===== src/rtl/sevenseg_scan_ctrl.sv =====
// sevenseg_scan_ctrl: time-multiplexed scan for a common-anode hex display.
// Optional: define SEVENSEG_LZ_BLANK_EN for leading-zero suppression.
module sevenseg_scan_ctrl #(
  parameter int NUM_DIGITS   = 4,
  parameter int REFRESH_DIV  = 50000,
  parameter int BLANK_CYCLES = 2,
  parameter int CNT_W        = 16
) (
  input  logic                    clk,
  input  logic                    rst_n,
  input  logic                    load_valid,
  output logic                    load_ready,
  input  logic [4*NUM_DIGITS-1:0] load_data,
  input  logic [NUM_DIGITS-1:0]   digit_en,
  output logic [3:0]              dec_nibble,
  input  logic [6:0]              seg_in,
  output logic [6:0]              seg_out,
  output logic [NUM_DIGITS-1:0]   an_n,
  output logic                    frame_start
);

  localparam int IDX_W = $clog2(NUM_DIGITS);
  localparam int DW    = 4 * NUM_DIGITS;

  localparam logic [IDX_W-1:0] LAST_IDX = IDX_W'(NUM_DIGITS - 1);
  localparam logic [CNT_W-1:0] BLK_END  = CNT_W'(BLANK_CYCLES - 1);
  localparam logic [CNT_W-1:0] SHW_END  = CNT_W'(REFRESH_DIV - 1);

  typedef enum logic {
    ST_BLANK,
    ST_SHOW
  } state_t;

  state_t                r_state;
  state_t                w_state_nxt;
  logic [CNT_W-1:0]      r_cnt;
  logic [CNT_W-1:0]      w_cnt_nxt;
  logic [IDX_W-1:0]      r_idx;
  logic [IDX_W-1:0]      w_idx_nxt;
  logic                  w_adv;
  logic                  w_frame;
  logic                  w_take;
  logic [DW-1:0]         r_active;
  logic [DW-1:0]         r_pending;
  logic [DW-1:0]         w_active_nxt;
  logic                  r_pend_full;
  logic [3:0]            r_nibble;
  logic [NUM_DIGITS-1:0] r_an_n;
  logic [NUM_DIGITS-1:0] w_an_nxt;
  logic [NUM_DIGITS-1:0] w_en_eff;
  logic                  r_lit;
  logic                  w_lit_nxt;
  logic                  r_frame_start;

  assign w_take       = load_valid && !r_pend_full;
  assign w_active_nxt = (w_frame && r_pend_full) ? r_pending : r_active;

  // Slot sequencing: blank gap, then lit window, then advance digit
  always_comb begin
    w_state_nxt = r_state;
    w_cnt_nxt   = r_cnt + 1'b1;
    w_idx_nxt   = r_idx;
    w_adv       = 1'b0;
    w_frame     = 1'b0;
    unique case (r_state)
      ST_BLANK: begin
        if (r_cnt == BLK_END) begin
          w_state_nxt = ST_SHOW;
          w_cnt_nxt   = '0;
        end
      end
      ST_SHOW: begin
        if (r_cnt == SHW_END) begin
          w_state_nxt = ST_BLANK;
          w_cnt_nxt   = '0;
          w_adv       = 1'b1;
          if (r_idx == LAST_IDX) begin
            w_idx_nxt = '0;
            w_frame   = 1'b1;
          end else begin
            w_idx_nxt = r_idx + 1'b1;
          end
        end
      end
    endcase
  end

`ifdef SEVENSEG_LZ_BLANK_EN
  logic [NUM_DIGITS-1:0] w_lz_mask;

  // Dark every leading zero digit; digit 0 always shows
  always_comb begin
    logic z;
    z         = 1'b1;
    w_lz_mask = '0;
    for (int k = NUM_DIGITS - 1; k >= 1; k--) begin
      z            = z && (r_active[4*k +: 4] == 4'h0);
      w_lz_mask[k] = z;
    end
  end

  assign w_en_eff = digit_en & ~w_lz_mask;
`else
  assign w_en_eff = digit_en;
`endif

  // Anode pattern for the coming cycle, at most one digit lit
  always_comb begin
    w_lit_nxt = (w_state_nxt == ST_SHOW) && w_en_eff[w_idx_nxt];
    w_an_nxt  = '1;
    if (w_lit_nxt) begin
      w_an_nxt[w_idx_nxt] = 1'b0;
    end
  end

  // FSM state, prescaler and digit index
  always_ff @(posedge clk or negedge rst_n) begin
    if (!rst_n) begin
      r_state <= ST_BLANK;
      r_cnt   <= '0;
      r_idx   <= '0;
    end else begin
      r_state <= w_state_nxt;
      r_cnt   <= w_cnt_nxt;
      r_idx   <= w_idx_nxt;
    end
  end

  // Anodes and segment gate move on the same edge as the state
  always_ff @(posedge clk or negedge rst_n) begin
    if (!rst_n) begin
      r_an_n        <= '1;
      r_lit         <= 1'b0;
      r_frame_start <= 1'b0;
    end else begin
      r_an_n        <= w_an_nxt;
      r_lit         <= w_lit_nxt;
      r_frame_start <= w_frame;
    end
  end

  // Decoder input changes only when entering a blank gap
  always_ff @(posedge clk or negedge rst_n) begin
    if (!rst_n) begin
      r_nibble <= 4'h0;
    end else if (w_adv) begin
      r_nibble <= w_active_nxt[4*w_idx_nxt +: 4];
    end
  end

  // One-deep pending buffer, promoted to active at frame boundary
  always_ff @(posedge clk or negedge rst_n) begin
    if (!rst_n) begin
      r_active    <= '0;
      r_pending   <= '0;
      r_pend_full <= 1'b0;
    end else if (w_take) begin
      r_pending   <= load_data;
      r_pend_full <= 1'b1;
    end else if (w_frame && r_pend_full) begin
      r_active    <= r_pending;
      r_pend_full <= 1'b0;
    end
  end

  assign load_ready  = !r_pend_full;
  assign dec_nibble  = r_nibble;
  assign an_n        = r_an_n;
  assign seg_out     = r_lit ? seg_in : 7'h00;
  assign frame_start = r_frame_start;

endmodule


===== config.mk =====
export PLATFORM = asap7
export DESIGN_NAME = sevenseg_scan_ctrl
export DESIGN_NICKNAME = d
export VERILOG_FILES = /design/src/rtl/sevenseg_scan_ctrl.sv
export SDC_FILE = /design/constraint.sdc
export NUM_CORES = 1
export LEC_CHECK = 0
export BUFFER_PORTS_ARGS = -buffer_cell BUFx3_ASAP7_75t_R
export CAP_MARGIN = 20
export CORE_AREA = 1 1 13.3 13.5
export CORNER = WC
export CTS_CLUSTER_DIAMETER = 5
export DETAILED_ROUTE_END_ITERATION = 7
export DIE_AREA = 0 0 14.3 14.5
export PLACE_DENSITY = 0.47
export SLEW_MARGIN = 10
export SYNTH_ARGS = -nofsm -noshare
export SYNTH_HDL_FRONTEND = slang
export SYNTH_SLANG_ARGS = --single-unit

===== constraint.sdc =====
# times in ps, capacitances in fF
create_clock -name clk -period 641 [get_ports clk]
set_input_delay 160.25 -clock clk [delete_from_list [all_inputs] [get_ports clk]]
set_output_delay 160.25 -clock clk [all_outputs]
set_load 5 [all_outputs]

* After elaboration in Yosys (flattened, before gate mapping)
Index checks and enable logic that the tools add are counted.
** Storage, ports and cells
- Register bits :: 62
- Bits of input ports :: 30
- Output and inout bits :: 17
- Logic and storage cells :: 49
** Operators by class
- Add/subtract/negate cells :: 2
- Magnitude comparators :: 2
- Equality and inequality tests :: 3
- Shift-type cells :: 1
- Muxes and demuxes :: 23
- Bitwise logic cells :: 2
- Reduce and logical (&&, ||, !) cells :: 6
** Operator list (count)
- 16-bit two-way mux :: 3
- 16-bit one-hot mux with 2 select lines :: 1
- 16-bit by 1-bit adder with 16-bit output, second input constant :: 1
- 16-bit by 1-bit == test with 1-bit output, second input constant :: 1
- 16-bit == test, second input constant :: 1
- 16-bit by 5-bit indexed part select with 4-bit output :: 1
- 1-bit two-way mux :: 11
- 7-bit two-way mux :: 1
- 2-bit two-way mux :: 3
- 1-bit logical AND :: 4
- 4-bit two-way mux :: 1
- 4-bit NOT :: 1
- 2-bit by 3-bit < comparator with 1-bit output, second input constant :: 1
- 2-bit by 1-bit adder with 2-bit output, second input constant :: 1
- 1-bit binary-select mux with 2-bit select :: 1
- 1-bit demux with 2-bit select :: 1
- 2-bit == test, second input constant :: 1
- 2-bit by 1-bit greater-or-equal comparator with 1-bit output, second input constant :: 1
- 1-bit one-hot mux with 2 select lines :: 1
- 2-bit nonzero test :: 1
- 1-bit zero test :: 1
- 1-bit NOT :: 1

* Logic depth before layout (Yosys ltp)
Gate-level depths: netlist (run 1).
- Depth in word-level cells :: 10
- Depth in mapped cells :: 8
- Mapped depth without buffers :: 6

* Least setup slack after synthesis (run 1)
Ideal clock, no wire load.
- Kind :: flip-flop to flip-flop
- Start :: register r_cnt[0]
- End :: register r_lit
- Library setup time :: 33.0 ps
- Arrival :: 510.0 ps
- Data required time :: 608.0 ps
- Slack :: 98.0 ps
- Cell stages (with the launch flop) :: 9
- Cell sequence :: DFFASRHQNx1 -> OR4x1 -> BUFx3 -> OR3x1 -> OR4x1 -> NAND2x1 -> AO211x2 -> OA211x2 -> BUFx3
** Between the ends
- Cells in the longest elaborated chain, start to end :: 6
- Elaborated cells between the ends (all ways) :: 10
- Those cells by class :: eq/ne (2); mux (7); reduce/logical (1)
** RTL lines
- start: declaration :: line 36 : logic [CNT_W-1:0] r_cnt;
- start signal: assignment :: line 124 : r_cnt <= w_cnt_nxt;
- 16-bit == test :: line 73 : if (r_cnt == SHW_END) begin
- 2-bit two-way mux :: line 73
- 2-bit two-way mux :: line 65 : unique case (r_state)
- 1-bit binary-select mux with 2-bit select :: line 109 : w_lit_nxt = (w_state_nxt == ST_SHOW) && w_en_eff[w_idx_nxt];
- 1-bit two-way mux (not written as such) :: line 109
- 1-bit logical AND (*) :: line 109
- via w_lit_nxt :: line 52 : logic w_lit_nxt;
- end signal: assignment :: line 137 : r_lit <= w_lit_nxt;
- end: declaration :: line 51 : logic r_lit;
The timed path passes the listed nets; every way through them passes the cells marked *. The select of a mux whose other input is x is not followed.
A chain may end at the register's enable or synchronous reset.

* Final worst setup path (run 1)
- Start :: register r_cnt[0]
- End :: register r_lit
** Between the ends
- Cells in the longest elaborated chain, start to end :: 6
- Elaborated cells between the ends (all ways) :: 10
- Those cells by class :: eq/ne (2); mux (7); reduce/logical (1)
** RTL lines (line)
- 16-bit == test :: 73
- 2-bit two-way mux :: 73
- 2-bit two-way mux :: 65
- 1-bit binary-select mux with 2-bit select :: 109
- 1-bit two-way mux (not written as such) :: 109
- 1-bit logical AND (*) :: 109
Mark *: on every way between the ends. The rest lies on a longest branch, timed or not. The select of a mux whose other input is x is not followed.

==> flow_summary.toml, run 1 <==
[timing]
setup_viol = 0
maxSlewViolCount = 0
rsz0062_at_grt = "no"
worst_pin_slew_ps = 239
clock_skew_ps = 5.91
hold_ws_ps = 80.3
layout_min_cycle_time_ps = 563
post-route-period-util_pct = 87.9
hold_viol = 0
fin_ws_ps = 77.6
setup-tns-final_ps = 0
slew_headroom_pct = 25.3
fmax_mhz = 1770

[layout]
syn_to_final_growth_pct = 24.6
multi_input_area_um2 = 18.7
diodes = 0
nFillCells = 749
regArea_um2 = 23.5
post-route-util_pct = 36.1
layout-drive-gt1-share_pct = 31.4
nets = 426

[placement]
gp_congestion = 0.525
pre_cts_ws_ps = 85.8
dp_hpwl_um = 618
io_buffers = 46

[floorplan]
start_util_pct = 29.0
die_h_um = 14.5
die_area_um2 = 207
io_pins = 47
coreArea_um2 = 152
dieWidth_um = 14.3
num_rows = 46

[clock_tree]
cts_hold_buf = 0
cts_max_level = 3
cts.clk_slew.worst_paths_ps = 38
cts.sink_count = 62
clockBufferDepth = 2
cts_buffers = 9
cts-root-buf = "BUFx4"
postCtsSetupRepairBufs = 0
ctsResizeCount = 0
tritoncts = "done"
insertion_delay_ps = 92

[setup_path]
cp_num_buf_inv = 0
slowest_stage = "DFFASRHQNx1"
slowest_delay_ps = 126
cp_top_family = "simple AND/OR/NAND/NOR gates"
path_max_fanout = 8
cp-start-kind = "register"
required_ps = 705
path_common_cell = "OR4x1"
crit_chain = "OR4x1 > OR3x1 > OR4x1 > NAND2x1 > AO211x2 > OA211x2"
end_kind = "register"
worstSetupPathType = "register to register"
arrival_ps = 627

[logic_synthesis]
yosys-top-cells-area = "DFFASRHQNx1, AND2x2, AO21x1"
synth_ff_type = "DFFASRHQNx1"
synth-seq-area-share_pct = 53.2
synth.avg_cell_area_um2 = 0.155
ys_types = 29
syn_inst = 285
synth_area_leader_cell = "DFFASRHQNx1"
ys_warn_count = 1
syn_area_um2 = 44.1
async_flop_share_pct = 100
synth_top_area_share_pct = 53.2
ys_ff_latch = 62

[global_routing]
grt_overflow_total = 0
grt_max_degree = 50
grt_pass1_vias = 2789
grt_pass1_wl_um = 1390
grt_use_total_pct = 5.32

[run]
max_cap_violations = 0

[drt]
route.vias.total = 2905
viasPerCell = 5.89
wl_per_cell_um = 1.73
drt_first_iter_violations = 73
first_pass_iters = 2
ant_nets = 0
routed_wl_um = 854
drc = 0

[power]
total_power_mw = 0.148
p_per_area_nw_per_um2 = 2690
peakVddDrop_mv = 0.787
power_leakage_nw = 575

[status]
outcome = "completed"

[hold_path]
min_path_type = "register to register"
[power by group]
| part | internal [mW] | switching, mW | total, mW |
|---|---|---|---|
| sequential | 0.0647 | 0.00314 | 0.0680 |
| combinational | 0.00761 | 0.00775 | 0.0158 |
| clock | 0.0251 | 0.0390 | 0.0641 |
| total | 0.0974 | 0.0499 | 0.148 |
[worst paths after layout]
path                                                start                        end  slack (ps)  depth (start not counted)
worst min register to register  r_pending[15]$_DFFE_PN0P_   r_active[15]$_DFFE_PN0N_          80                          1
max in group asynchronous                           rst_n  r_pending[11]$_DFFE_PN0P_         374                          2
min in group asynchronous                           rst_n      frame_start$_DFF_PN0_         100                          1
worst max-delay path                   r_cnt[0]$_DFF_PN0_            r_lit$_DFF_PN0_          78                          6
worst max register to register         r_cnt[0]$_DFF_PN0_            r_lit$_DFF_PN0_          78                          6
worst min-delay path            r_pending[15]$_DFFE_PN0P_   r_active[15]$_DFFE_PN0N_          80                          1
[synthesized netlist by cell type, types with 2 or more instances]
| library cell | instances |
|---|---|
| OAI21x1 | 5 |
| AOI21x1 | 16 |
| NOR2x1 | 18 |
| AND4x1 | 6 |
| AND5x1 | 2 |
| OR3x1 | 9 |
| AND2x2 | 29 |
| NAND2x1 | 13 |
| AND3x1 | 12 |
| DFFASRHQNx1 | 62 |
| OR2x2 | 6 |
| XOR2x2 | 8 |
| BUFx3 | 2 |
| INVx2 | 2 |
| OA21x2 | 13 |
| INVx1 | 24 |
| AOI211x1 | 2 |
| OR4x1 | 9 |
| AO21x1 | 29 |
| BUFx2 | 8 |
| OR5x1 | 2 |
[cells by family (layout without fill, tap and decap cells)]
group           count (synthesis)  in the layout  share of synthesized area [%]
simple gates                  107            107                           22.1
xor+xnor                       10             10                           3.67
buf+inv                        36             91                           4.36
compound gates                 69             69                           16.5
flops                          62             62                           53.2
other cells                     1             62                         0.0991
[cell type report]
cell class | count | share of cell area, %
sequential | 62 | 42.7
multi-input combinational | 186 | 34.0
timing repair buffer | 49 | 7.71
tie | 62 | 4.93
tap | 92 | 4.88
inverter | 26 | 2.12
clock inverter | 7 | 1.99
clock buffer | 9 | 1.67
[per-layer routing]
metal | GRT usage [%] | wire [um] | vias to the layer above
M1 | - | - | 1119
M2 | 12.5 | 385 | 1636
M3 | 9.74 | 384 | 124
M4 | 1.83 | 54 | 26
M5 | 2.19 | 29 | 0
M6 | 0 | 0 | 0
M7 | 0 | 0 | -
[through the flow]
step / area [um^2] / std cells
6_report: 55.0 / 493
5_1_grt: 55.0 / 493
4_1_cts: 55.0 / 493
3_5_place_dp: 53.0 / 477
3_3_place_gp: 53.0 / 477
2_1_floorplan: 46.8 / 346
[cells in the final DEF (no fill, tap or decap), types with 2 or more instances in the layout]
master	instances
AND2x2	29
NAND2x1	13
TIEHIx1	62
OA21x2	13
INVx3	2
OR4x1	9
OR3x1	9
AOI211x1	2
OR5x1	2
AND5x1	2
BUFx4	9
AND3x1	12
INVx2	2
AOI21x1	16
OR2x2	6
AO21x1	29
BUFx3	46
OAI21x1	5
DFFASRHQNx1	62
INVx1	24
CKINVDCx5p33	2
XOR2x2	8
NOR2x1	18
AND4x1	6
BUFx2	3
[sequential cells by signal (all words and copies together), names as in the netlist]
register,cells
r_pend_full,1
r_lit,1
r_state,1
r_pending,16
r_idx,2
r_cnt,16
dec_nibble,4
r_active,16
frame_start,1
an_n,4
Note: power is estimated with default switching activity, not from simulation.
==> inputs of run 2 (changes only) <==
--- a/config.mk
+++ b/config.mk
@@ -5,14 +5,14 @@
 export SDC_FILE = /design/constraint.sdc
 export NUM_CORES = 1
 export LEC_CHECK = 0
-export BUFFER_PORTS_ARGS = -buffer_cell BUFx3_ASAP7_75t_R
 export CAP_MARGIN = 20
 export CORE_AREA = 1 1 13.3 13.5
 export CORNER = WC
 export CTS_CLUSTER_DIAMETER = 5
 export DETAILED_ROUTE_END_ITERATION = 7
 export DIE_AREA = 0 0 14.3 14.5
-export PLACE_DENSITY = 0.47
+export DONT_BUFFER_PORTS = 1
+export PLACE_DENSITY = 0.44
 export SLEW_MARGIN = 10
 export SYNTH_ARGS = -nofsm -noshare
 export SYNTH_HDL_FRONTEND = slang
==> run 2 against run 1 <==
Compared with the run above: first-iteration DRC count shrank 14%; total power is essentially flat; via count shrank 7.4%; sequential power is essentially flat; largest power group is now the clock network.
==> flow_summary.toml, run 2 (same netlist as run 1, synthesis figures left out) <==
[status]
outcome = "completed"

[timing]
hold_viol = 0
fmax_mhz = 1770
slew_headroom_pct = 36.9
layout_min_cycle_time_ps = 566
post-route-period-util_pct = 88.3
worst_pin_slew_ps = 202
clock_skew_ps = 6.62
maxSlewViolCount = 0
rsz0062_at_grt = "no"
setup_viol = 0
setup-tns-final_ps = 0
hold_ws_ps = 24.8

[setup_path]
path_common_cell = "OR4x1"
cp_num_buf_inv = 0
crit_chain = "OR4x1 > OR3x1 > OR4x1 > NAND2x1 > AO211x2 > OA211x2"
path_max_fanout = 8
arrival_ps = 627
cp-start-kind = "register"
reg2reg_slack_ps = 75
slowest_delay_ps = 124
slowest_stage = "DFFASRHQNx1"
required_ps = 702
worstSetupPathType = "register to register"
end_kind = "register"
cp_top_family = "simple AND/OR/NAND/NOR gates"

[run]
max_cap_violations = 0

[clock_tree]
cts_hold_buf = 0
tritoncts = "done"
cts_max_level = 3
postCtsSetupRepairBufs = 0
clockBufferDepth = 2
cts.sink_count = 62
cts.clk_slew.worst_paths_ps = 32
insertion_delay_ps = 92
ctsResizeCount = 0
cts-root-buf = "BUFx4"
cts_buffers = 9

[global_routing]
grt_pass1_vias = 2543
grt_util_m2_pct = 12.8
grt_use_total_pct = 5.33
m4_usage_pct = 1.96
grt_overflow_total = 0
grt.busiest_layer = "M2"
grt_pass1_wl_um = 1360
grt_max_degree = 63
grt_use_m3_pct = 8.99

[drt]
route.vias.total = 2691
viasPerCell = 6.03
drt_first_iter_violations = 63
routed_wl_um = 860
first_pass_iters = 3
wl_per_cell_um = 1.93
ant_nets = 0
drc = 0

[layout]
syn_to_final_growth_pct = 14.9
multi_input_area_um2 = 18.7
top_regs = "r_active (16), r_cnt (16), r_pending (16)"
nets = 379
diodes = 0
layout-drive-gt1-share_pct = 22.3
final_cell_mix = "DFFASRHQNx1, TIEHIx1, AO21x1, AND2x2, INVx1"
nFillCells = 728
regArea_um2 = 23.5

[floorplan]
coreArea_um2 = 152
num_rows = 46
die_h_um = 14.5
start_util_pct = 29.0
io_pins = 47
die_area_um2 = 207
dieWidth_um = 14.3

[power]
p_per_area_nw_per_um2 = 2910
power_leakage_nw = 496
peakVddDrop_mv = 0.863

[placement]
gp_congestion = 0.517
dp_hpwl_um = 614
io_buffers = 0

[hold_path]
min_path_type = "input pin to asynchronous set/reset pin"
-- run 2: power breakdown --
group | leakage (nW) | switching (mW) | internal (mW) | total (mW)
Sequential | 137 | 0.00323 | 0.0648 | 0.0682
Clock | 31.6 | 0.0336 | 0.0362 | 0.0698
Combinational | 327 | 0.00518 | 0.00423 | 0.00974
-- run 2: metrics by stage --
step                setup slack, ps  std cells  instance area [um^2]  util [%]  power [mW]
finish                         74.8        446                  50.7      33.3       0.148
global route                   61.9        446                  50.7      33.3       0.153
CTS                            78.3        446                  50.7      33.3       0.149
detailed placement             85.1        430                  48.9      32.1      0.0796
global placement               93.2        430                  48.9      32.1      0.0795
floorplan                      98.0        346                  46.8         -      0.0787
-- run 2: layer usage --
layer	vias up	part of all wire, %	wire length (um)
M1	1025	-	-
M5	0	4.3	37
M4	25	7.2	62
M6	0	0	0
M3	118	43	370
M2	1523	45	389
M7	-	0	0
-- run 2: final timing paths --
| kind | from | end | depth (start not counted) |
|---|---|---|---|
| min in group clk | load_data[4] | r_pending[4]$_DFFE_PN0P_ | 1 |
| max in group asynchronous | rst_n | an_n[2]$_DFF_PN1_ | 0 |
| worst max-delay path | r_cnt[0]$_DFF_PN0_ | r_lit$_DFF_PN0_ | 6 |
| worst min register to register | r_pending[14]$_DFFE_PN0P_ | r_active[14]$_DFFE_PN0N_ | 1 |
| worst max register to register | r_cnt[0]$_DFF_PN0_ | r_lit$_DFF_PN0_ | 6 |
| worst min-delay path | rst_n | an_n[1]$_DFF_PN1_ | 0 |
-- run 2: final cells by class --
cell class	count	area share (%)
Multi-Input combinational cell	186	36.8
Clock inverter	4	0.633
Tie cell	62	5.35
Timing Repair Buffer	2	0.288
Clock buffer	12	2.96
Tap cell	92	5.29
Sequential cell	62	46.3
Inverter	26	2.30
-- run 2: worst register-to-register path, stage by stage (launching register included) --
cell and delay, ps:
DFFASRHQNx1 124, OR4x1 106, OR3x1 69, OR4x1 91, NAND2x1 57, AO211x2 51
OA211x2 38
